### src/rtl/game_pkg.sv
`default_nettype none
// ============================================================================
//  Module   : game_pkg
//  Brief    : Shared game-state encodings, winner codes and helpers for every
//             block that decodes the global game_state bus.
//  Revision : 1.0  initial release
// ============================================================================
package game_pkg;

    // START must stay 3'b000: the start overlay drawer decodes it directly
    typedef enum logic [2:0] {
        START     = 3'b000,
        COUNTDOWN = 3'b001,
        PLAY      = 3'b010,
        PAUSE     = 3'b011,
        OVER      = 3'b100
    } game_state_t;

    localparam logic [1:0] WINNER_NONE = 2'b00;
    localparam logic [1:0] WINNER_P1   = 2'b01;
    localparam logic [1:0] WINNER_P2   = 2'b10;
    localparam logic [1:0] WINNER_DRAW = 2'b11;

    // Larger of two integers, used for sizing shared counters
    function automatic int max_int(input int a, input int b);
        return (a > b) ? a : b;
    endfunction

endpackage
`default_nettype wire

### src/rtl/rise_detect.sv
`default_nettype none
// ============================================================================
//  Module   : rise_detect
//  Brief    : Single-register rising-edge detector. The history register
//             resets to RST_VAL so an input held high through reset (with
//             RST_VAL = 1) does not produce a pulse after release.
//  Revision : 1.0  initial release
// ============================================================================
module rise_detect #(
    parameter logic RST_VAL = 1'b1
) (
    input  logic clk,
    input  logic rst_n,
    input  logic d,
    output logic pulse
);

    logic r_q;

    // One-cycle history of the input
    always_ff @(posedge clk or negedge rst_n) begin
        if (!rst_n) begin
            r_q <= RST_VAL;
        end else begin
            r_q <= d;
        end
    end

    assign pulse = d & ~r_q;

endmodule
`default_nettype wire

### src/rtl/game_ctrl.sv
`default_nettype none
// ============================================================================
//  Module   : game_ctrl
//  Brief    : Top-level game sequencer. Turns key and game-logic events into
//             the global game_state bus, gates gameplay with play_en and runs
//             the frame-counted countdown and game-over hold timer.
//  Revision : 1.0  initial release
// ============================================================================
module game_ctrl
    import game_pkg::*;
#(
    parameter int FRAMES_PER_SEC = 60,
    parameter int COUNT_SECS     = 3,
    parameter int OVER_SECS      = 5
) (
    input  logic                              clk,
    input  logic                              rst_n,
    input  logic                              enter,
    input  logic                              esc,
    input  logic                              vblnk,
    input  logic                              p1_dead,
    input  logic                              p2_dead,
    output logic [2:0]                        game_state,
    output logic                              play_en,
    output logic [$clog2(COUNT_SECS+1)-1:0]   countdown,
    output logic [1:0]                        winner,
    output logic                              state_chg
);

    // A single-frame second still needs a 1-bit frame counter
    localparam int FRAME_W = (FRAMES_PER_SEC > 1) ? $clog2(FRAMES_PER_SEC) : 1;
    localparam int SEC_W   = $clog2(max_int(COUNT_SECS, OVER_SECS) + 1);
    localparam int CD_W    = $clog2(COUNT_SECS + 1);

    localparam logic [FRAME_W-1:0] C_FRAME_LAST = FRAME_W'(FRAMES_PER_SEC - 1);
    localparam logic [SEC_W-1:0]   C_COUNT_LOAD = SEC_W'(COUNT_SECS);
    localparam logic [SEC_W-1:0]   C_OVER_LOAD  = SEC_W'(OVER_SECS);
    localparam logic [SEC_W-1:0]   C_SEC_ONE    = SEC_W'(1);

    logic w_enter_p;
    logic w_esc_p;
    logic w_tick;

    game_state_t        r_state;
    game_state_t        w_next;
    logic               r_state_chg;
    logic               r_play_en;
    logic [1:0]         r_winner;
    logic [1:0]         w_dead_winner;

    logic [FRAME_W-1:0] r_frame_cnt;
    logic [SEC_W-1:0]   r_sec_cnt;
    logic               w_roll;
    logic               w_expire;

    rise_detect #(.RST_VAL(1'b1)) u_enter_edge (
        .clk   (clk),
        .rst_n (rst_n),
        .d     (enter),
        .pulse (w_enter_p)
    );

    rise_detect #(.RST_VAL(1'b1)) u_esc_edge (
        .clk   (clk),
        .rst_n (rst_n),
        .d     (esc),
        .pulse (w_esc_p)
    );

    rise_detect #(.RST_VAL(1'b1)) u_vblnk_edge (
        .clk   (clk),
        .rst_n (rst_n),
        .d     (vblnk),
        .pulse (w_tick)
    );

    // A second rolls over on the tick that completes its last frame;
    // the timer expires when that rollover finishes the final second
    assign w_roll   = w_tick & (r_frame_cnt == C_FRAME_LAST);
    assign w_expire = w_roll & (r_sec_cnt <= C_SEC_ONE);

    // Winner code is the player left standing; both dead is a draw
    assign w_dead_winner = (p1_dead & p2_dead) ? WINNER_DRAW :
                           p1_dead             ? WINNER_P2   : WINNER_P1;

    // Next-state selection; death outranks Esc in PLAY, Esc outranks Enter in PAUSE
    always_comb begin
        w_next = r_state;
        case (r_state)
            START:     if (w_enter_p) w_next = COUNTDOWN;
            COUNTDOWN: if (w_expire)  w_next = PLAY;
            PLAY: begin
                if (p1_dead | p2_dead) w_next = OVER;
                else if (w_esc_p)      w_next = PAUSE;
            end
            PAUSE: begin
                if (w_esc_p)        w_next = PLAY;
                else if (w_enter_p) w_next = START;
            end
            OVER:      if (w_enter_p | w_expire) w_next = START;
            default:   w_next = START;
        endcase
    end

    // State register with registered change pulse, play gate and winner latch
    always_ff @(posedge clk or negedge rst_n) begin
        if (!rst_n) begin
            r_state     <= START;
            r_state_chg <= 1'b0;
            r_play_en   <= 1'b0;
            r_winner    <= WINNER_NONE;
        end else begin
            r_state     <= w_next;
            r_state_chg <= (w_next != r_state);
            r_play_en   <= (w_next == PLAY);
            if ((r_state == PLAY) && (w_next == OVER)) begin
                r_winner <= w_dead_winner;
            end else if (w_next == START) begin
                r_winner <= WINNER_NONE;
            end
        end
    end

    // Shared seconds/frames timer: loaded on entry to COUNTDOWN or OVER,
    // counts ticks while there, and parks at zero everywhere else
    always_ff @(posedge clk or negedge rst_n) begin
        if (!rst_n) begin
            r_frame_cnt <= '0;
            r_sec_cnt   <= '0;
        end else if (w_next != r_state) begin
            r_frame_cnt <= '0;
            case (w_next)
                COUNTDOWN: r_sec_cnt <= C_COUNT_LOAD;
                OVER:      r_sec_cnt <= C_OVER_LOAD;
                default:   r_sec_cnt <= '0;
            endcase
        end else if ((r_state == COUNTDOWN) || (r_state == OVER)) begin
            if (w_roll) begin
                r_frame_cnt <= '0;
                if (r_sec_cnt != '0) begin
                    r_sec_cnt <= r_sec_cnt - 1'b1;
                end
            end else if (w_tick) begin
                r_frame_cnt <= r_frame_cnt + 1'b1;
            end
        end else begin
            r_frame_cnt <= '0;
            r_sec_cnt   <= '0;
        end
    end

    assign game_state = r_state;
    assign play_en    = r_play_en;
    assign winner     = r_winner;
    assign state_chg  = r_state_chg;
    assign countdown  = (r_state == COUNTDOWN) ? r_sec_cnt[CD_W-1:0] : '0;

endmodule
`default_nettype wire

### config.mk
export PLATFORM = ihp-sg13g2
export DESIGN_NAME = game_ctrl
export DESIGN_NICKNAME = d
export VERILOG_FILES = /design/src/rtl/game_pkg.sv /design/src/rtl/rise_detect.sv /design/src/rtl/game_ctrl.sv
export SDC_FILE = /design/constraint.sdc
export NUM_CORES = 1
export LEC_CHECK = 0
export ABC_AREA = 0
export BUFFER_PORTS_ARGS = -buffer_cell sg13g2_buf_2
export CORE_AREA = 20 20 83 86
export CTS_CLUSTER_SIZE = 4
export DETAILED_ROUTE_END_ITERATION = 6
export DIE_AREA = 0 0 103 106
export HOLD_SLACK_MARGIN = 0.02
export PLACE_DENSITY = 0.7
export SYNTH_ARGS = -nofsm -noshare
export SYNTH_HDL_FRONTEND = slang
export SYNTH_SLANG_ARGS = --single-unit
### constraint.sdc
create_clock -name clk -period 3.4 [get_ports clk]
set_clock_uncertainty 0.15 [all_clocks]
set_input_delay 0 -clock clk [delete_from_list [all_inputs] [get_ports clk]]
set_output_delay 0 -clock clk [all_outputs]
set_load 0.05 [all_outputs]
* After elaboration in Yosys (flattened, before gate mapping)
Cells that the tools add are included.
** Cells by class
- Add/subtract/negate cells :: 2
- Reduce and logical (&&, ||, !) cells :: 7
- $lt $le $gt $ge :: 1
- Eq/ne operators :: 12
- Bitwise logic cells :: 11
- Mux-type cells :: 22
** Operators with widths (number)
- two-way mux 3 bit :: 11
- two-way mux 6 bit :: 4
- one-hot mux 3 bit (5 select lines) :: 1
- two-way mux 2 bit :: 5
- == test 3 x 2 -> 1 bit (second input constant) :: 3
- adder 6 x 1 -> 6 bit (second input constant) :: 1
- bitwise AND 1 bit :: 6
- == test 3 x 1 -> 1 bit (second input constant) :: 2
- == test 3 bit (second input constant) :: 2
- == test 6 bit (second input constant) :: 1
- logical NOT 3 bit :: 2
- one-hot mux 3 bit (2 select lines) :: 1
- != test 4 bit (second input constant) :: 1
- <= comparator 3 x 1 -> 1 bit (second input constant) :: 1
- != test 3 x 2 -> 1 bit (second input constant) :: 1
- != test 3 bit :: 1
- != test 3 bit (second input constant) :: 1
- inverter 1 bit :: 3
- nonzero test 3 bit :: 1
- subtractor 3 x 1 -> 3 bit (second input constant) :: 1
- OR 1 bit :: 2
- AND reduction 2 bit :: 1
- nonzero test 2 bit :: 1
- logical AND 1 bit :: 1
- logical OR 1 bit :: 1
** Storage, ports and cells
- Register bits :: 19
- Output and inout port bits :: 9

* Depth between registers and ports, before layout
- Word-level depth :: 10
- Depth in mapped cells :: 7
- Mapped depth without buffers :: 5

* Hierarchy
From an unflattened synthesis, not the netlist that was laid out.
** Unflattened totals
- Cells, all modules :: 116
- Area total of the unflattened synthesis :: 1837.8 um^2
** By module, submodules not included
- game_ctrl :: cells each 107, sequential area each 783.8 um^2, area an instance 1647.3 um^2, times used 1
- rise_detect :: cells each 3, sequential area each 49.0 um^2, area an instance 63.5 um^2, times used 3

* Worst setup path before layout
OpenSTA, ideal clock, no wires.
- Path type :: flip-flop to flip-flop
- Start :: register r_state[2] (netlist: game_state[2])
- End :: register r_winner[0] (netlist: winner[0])
- Library setup time :: 123 ps
- Period minus slack after synthesis :: 1344 ps
- Stages on the path, launching flop included :: 8
- Data required time :: 3127 ps
- Slack :: 2056 ps
- Data arrival time :: 1071 ps
- Cells stage by stage :: dfrbpq_1 buf_1 nand2b_1 or2_1 buf_2 a21oi_1 nor4_2 o21ai_1
** Between the ends
- Word-level cells in the longest chain between the ends :: 6
- Elaborated cells on any way between the ends :: 18
- Those cells by class :: 5 x eq/ne; 9 x mux; 4 x reduce/logical
** Ends and longest elaborated chain
- start: declaration :: line game_ctrl.sv:44 : game_state_t r_state;
- start signal: assignment :: line game_ctrl.sv:113 : r_state <= w_next;
- two-way mux 3 bit (on tied branches) :: line game_ctrl.sv:98, game_ctrl.sv:94
- two-way mux 3 bit (on tied branches) :: line game_ctrl.sv:97, game_ctrl.sv:93
- one-hot mux 3 bit (5 select lines) :: line game_ctrl.sv:89 : case (r_state)
- == test 3 bit :: line game_ctrl.sv:116 : if ((r_state == PLAY) && (w_next == OVER)) begin
- logical AND 1 bit :: line game_ctrl.sv:116
- two-way mux 2 bit / nonzero test 2 bit (equally long branches)
- end signal: assignment :: line game_ctrl.sv:117 : r_winner <= w_dead_winner;
- end: declaration :: line game_ctrl.sv:48 : logic [1:0] r_winner;
Several ways; a longest one is shown, not always the timed one.
A chain may end at the register's enable or synchronous reset.

* Final worst setup path
- Start :: input vblnk
- End :: register r_sec_cnt[1]
** Between the ends
- Word-level cells in the longest chain between the ends :: 9
- Elaborated cells on any way between the ends :: 15
- Those cells by class :: 5 x eq/ne; 5 x mux; 4 x bitwise; 1 x reduce/logical
** Ends and longest elaborated chain
- start: declaration :: line game_ctrl.sv:20 : input logic vblnk,
- bitwise AND 1 bit * :: line rise_detect.sv:29 : assign pulse = d & ~r_q;
- bitwise AND 1 bit * :: line game_ctrl.sv:79 : assign w_roll = w_tick & (r_frame_cnt == C_FRAME_LAST);
- bitwise AND 1 bit :: line game_ctrl.sv:80 : assign w_expire = w_roll & (r_sec_cnt <= C_SEC_ONE);
- OR 1 bit :: line game_ctrl.sv:100 : OVER: if (w_enter_p | w_expire) w_next = START;
- two-way mux 3 bit :: line game_ctrl.sv:100
- one-hot mux 3 bit (5 select lines) :: line game_ctrl.sv:89
- == test 3 bit, or another cell as far along :: line game_ctrl.sv:132 : case (w_next)
- one-hot mux 3 bit (2 select lines), or another cell as far along :: line game_ctrl.sv:132
- two-way mux 3 bit / AND reduction 2 bit (equally long branches)
- end signal: assignment :: line game_ctrl.sv:141 : r_sec_cnt <= r_sec_cnt - 1'b1;
- end: declaration :: line game_ctrl.sv:52 : logic [SEC_W-1:0] r_sec_cnt;
Every way passes the cells marked *; elsewhere a longest branch is shown, timed or not.

==> key figures <==
Status
  • Run status: finished, final reports clean

STA
  • WHS: approximately 0.13 ns
  • Max-fanout violation count: 0
  • Period utilization: 45.0%
  • Count of final hold-check violations: 0
  • Worst Max-Slew Pin Slew: 0.521 ns
  • Min cycle time layout: 1.53 ns
  • RSZ-0062 raised after global routing: no
  • Final Slew Violations: 0
  • Final setup viols: 0
  • F_max: 653 MHz
  • Final TNS setup: 0 ns
  • Setup WS post-layout: about 1.9 ns
  • Slew headroom: between 70% and 80%

Yosys
  • FF+latch count, synth: 19
  • Synth Warn #: 1
  • Biggest area consumer among synthesized cells: dfrbpq_1
  • Mean Syn Cell Area: 15.3 um^2
  • Sequential area share after synthesis: 49.5%
  • Synth area leaders: dfrbpq_1 (49%), a21oi_1 (6.8%), o21ai_1 (5.3%)
  • Mapped Nets: 130
  • Synth cell types: 25
  • Synth Instances: 123
  • Yosys top cell area share: 49.5%
  • Mapped cell area: 1880 um^2

Layout
  • Final nets: 159
  • Post-Layout Cell Count: 151
  • Ratio of cells with drive above 1 in the final layout: 15.9%
  • Fill cells: 234
  • Diodes inserted: 0
  • Area Growth Syn to Fin: 15.4%

Setup path
  • Startpoint Class: input port
  • Top delay family on crit path: simple AND/OR/NAND/NOR gates
  • Max incr delay on CP: 0.38 ns
  • Worst setup EP type: register
  • Critical path required time: 3.31 ns
  • Critical Path Slowest Stage Cell: nor3_1
  • Crit path max fanout: 7
  • Worst setup path class: in2reg
  • Crit path cell chain: dlygate4sd3_1, buf_2, nand4_1, nor3_1, a21o_1, o21ai_1, a21oi_1
  • Worst Path Arrival: 1.44 ns
  • Buffers plus inverters on the worst setup path: 2

GRT
  • Global route overflow: 0
  • Pin count of the biggest net entering global routing: 9
  • Vias in the first global route: 885
  • Gr usage total: 4.63%
  • Antenna violations before repair: 0
  • First-pass GRT wire length: 5.31 mm

Clock tree
  • H-tree depth: 2
  • Root buf cell: buf_2
  • Post-CTS setup buffers: 0
  • CTS sink count: 19
  • CTS tree: built
  • Num CTS Buffers: 5
  • Max clock buf depth: 2
  • Skew-Pair Late Insertion Delay: approximately 0.19 ns
  • Clock transition at path regs: 0.06 ns

Floorplan
  • Die area: 10900 um^2
  • Die width: 103 um
  • # Taps: 0
  • Floorplan row count: 16
  • Core Box Area: 3770 um^2
  • IO Pins: 16
  • Initial Utilization: about half
  • Die Y: 106 um

Routing
  • Avg Vias per Cell: 5.94
  • # DRC: 0
  • Detailed Route WL: 3.23 mm
  • WL per Instance: 21.4 um
  • DRC violation total after the first TritonRoute iteration: 62
  • DRT Pass-1 Iters: 4
  • Detailed-route via count: ~900
  • ANT nets after route: 0

Placed design
  • Worst slack at placement: between 1.5 and 2 ns
  • Post-DP HPWL: 2.51 mm
  • Placed cell count: 139
  • I/O Buffers: 15
  • Global placer's final weighted congestion: 0.487

Pwr
  • Max VDD drop: 0.00203 V
  • Power density over cell area: 288 nW/um^2
  • Lkg Pwr: 105 nW

Hold path
  • Worst hold path class: in2reg

Job
  • # Max-Cap Violations: 0
worst min-delay path: cells and delay by family:
family   cells  cell delay (ns)
buf+inv      3             0.45
sequential cells by signal, indices dropped and copies added (netlist names):
register	cells
game_state	3
play_en	1
r_frame_cnt	6
r_sec_cnt	3
state_chg	1
u_enter_edge.r_q	1
u_esc_edge.r_q	1
u_vblnk_edge.r_q	1
winner	2
layout by cell type, fill, tap and decap left out, types with 2 or more instances in the layout:
master,instances
a21o_1,2
a21oi_1,14
buf_1,5
buf_2,20
dfrbpq_1,19
dlygate4sd3_1,6
inv_1,11
nand2_1,11
nand2b_1,8
nand3_1,7
nand3b_1,3
nand4_1,2
nor2_1,10
nor2b_1,3
nor3_1,3
nor4_1,2
nor4_2,2
o21ai_1,11
or2_1,4
xor2_1,2
worst paths after layout:
check | startpoint | endpoint | slack [ns] | cells after the start
hold reg to reg | winner[1] | winner[1] | 0.15 | 2
hold / removal | enter | u_enter_edge.r_q | 0.13 | 3
max in group asynchronous | rst_n | winner[0] | 2.58 | 3
min in group asynchronous | rst_n | r_frame_cnt[1] | 0.25 | 2
setup / recovery | vblnk | r_sec_cnt[1] | 1.87 | 7
setup reg to reg | r_frame_cnt[0] | r_sec_cnt[1] | 1.87 | 5
power breakdown:
part / internal, mW / switching (mW)
Sequential: 0.356 / 0.0263
Combinational: 0.0614 / 0.103
Clock: 0.0301 / 0.0478
Total: 0.448 / 0.177
Yosys cell counts:
| cell type | n |
|---|---|
| nand2_1 | 11 |
| nand2b_1 | 8 |
| nor3_1 | 3 |
| and4_1 | 1 |
| nand3b_1 | 3 |
| nand4_1 | 2 |
| o21ai_1 | 11 |
| xnor2_1 | 1 |
| buf_2 | 1 |
| nor2b_1 | 3 |
| xor2_1 | 2 |
| and2_1 | 1 |
| a21o_1 | 2 |
| nor4_2 | 2 |
| a21oi_1 | 14 |
| buf_1 | 3 |
| nor4_1 | 2 |
| or4_1 | 1 |
| inv_1 | 10 |
| nor2_1 | 10 |
| nor2b_2 | 1 |
| nand3_1 | 7 |
| or3_2 | 1 |
| or2_1 | 4 |
| dfrbpq_1 | 19 |
stage by stage:
step / utilization (%) / power [mW] / cell area [um^2]
2_1_floorplan: - / 0.502 / 1880
5_1_grt: 57.5 / 0.660 / 2170
6_report: 57.5 / 0.625 / 2170
4_1_cts: 57.5 / 0.629 / 2170
3_5_place_dp: 53.6 / 0.548 / 2020
3_3_place_gp: 53.6 / 0.541 / 2020
area by class of cell:
| cell class | count | area, um^2 | share of cell area, % |
|---|---|---|---|
| clock inverters | 1 | 5.44 | 0.251 |
| multi-input cells | 90 | 865 | 39.8 |
| clock buffers | 5 | 45.4 | 2.09 |
| inverters | 10 | 54.4 | 2.51 |
| repair buffers | 26 | 270 | 12.4 |
| flip-flops and latches | 19 | 931 | 42.9 |
timing repair:
item                                   in CTS  in global routing
hold buffers                                6                  0
endpoints found under the hold margin      14                  0
resized for setup                           0                  0
metal layers:
metal	wire length (um)	track usage (%)
Metal2	1660	11.6
Metal3	1490	7.54
Metal4	81	0
Metal5	0	0
cells by family (layout without fill, tap and decap cells):
family                    after synthesis  count (layout)  share of synthesized area (%)
AOI/OAI and AO/OA                      27              27                           13.4
xor gates and xnor gates                3               3                           2.31
buffers and inverters                  14              42                           4.53
and+or+nand+nor                        60              60                           30.3
DFF                                    19              19                           49.5
Note: power is estimated with default switching activity, not from simulation.
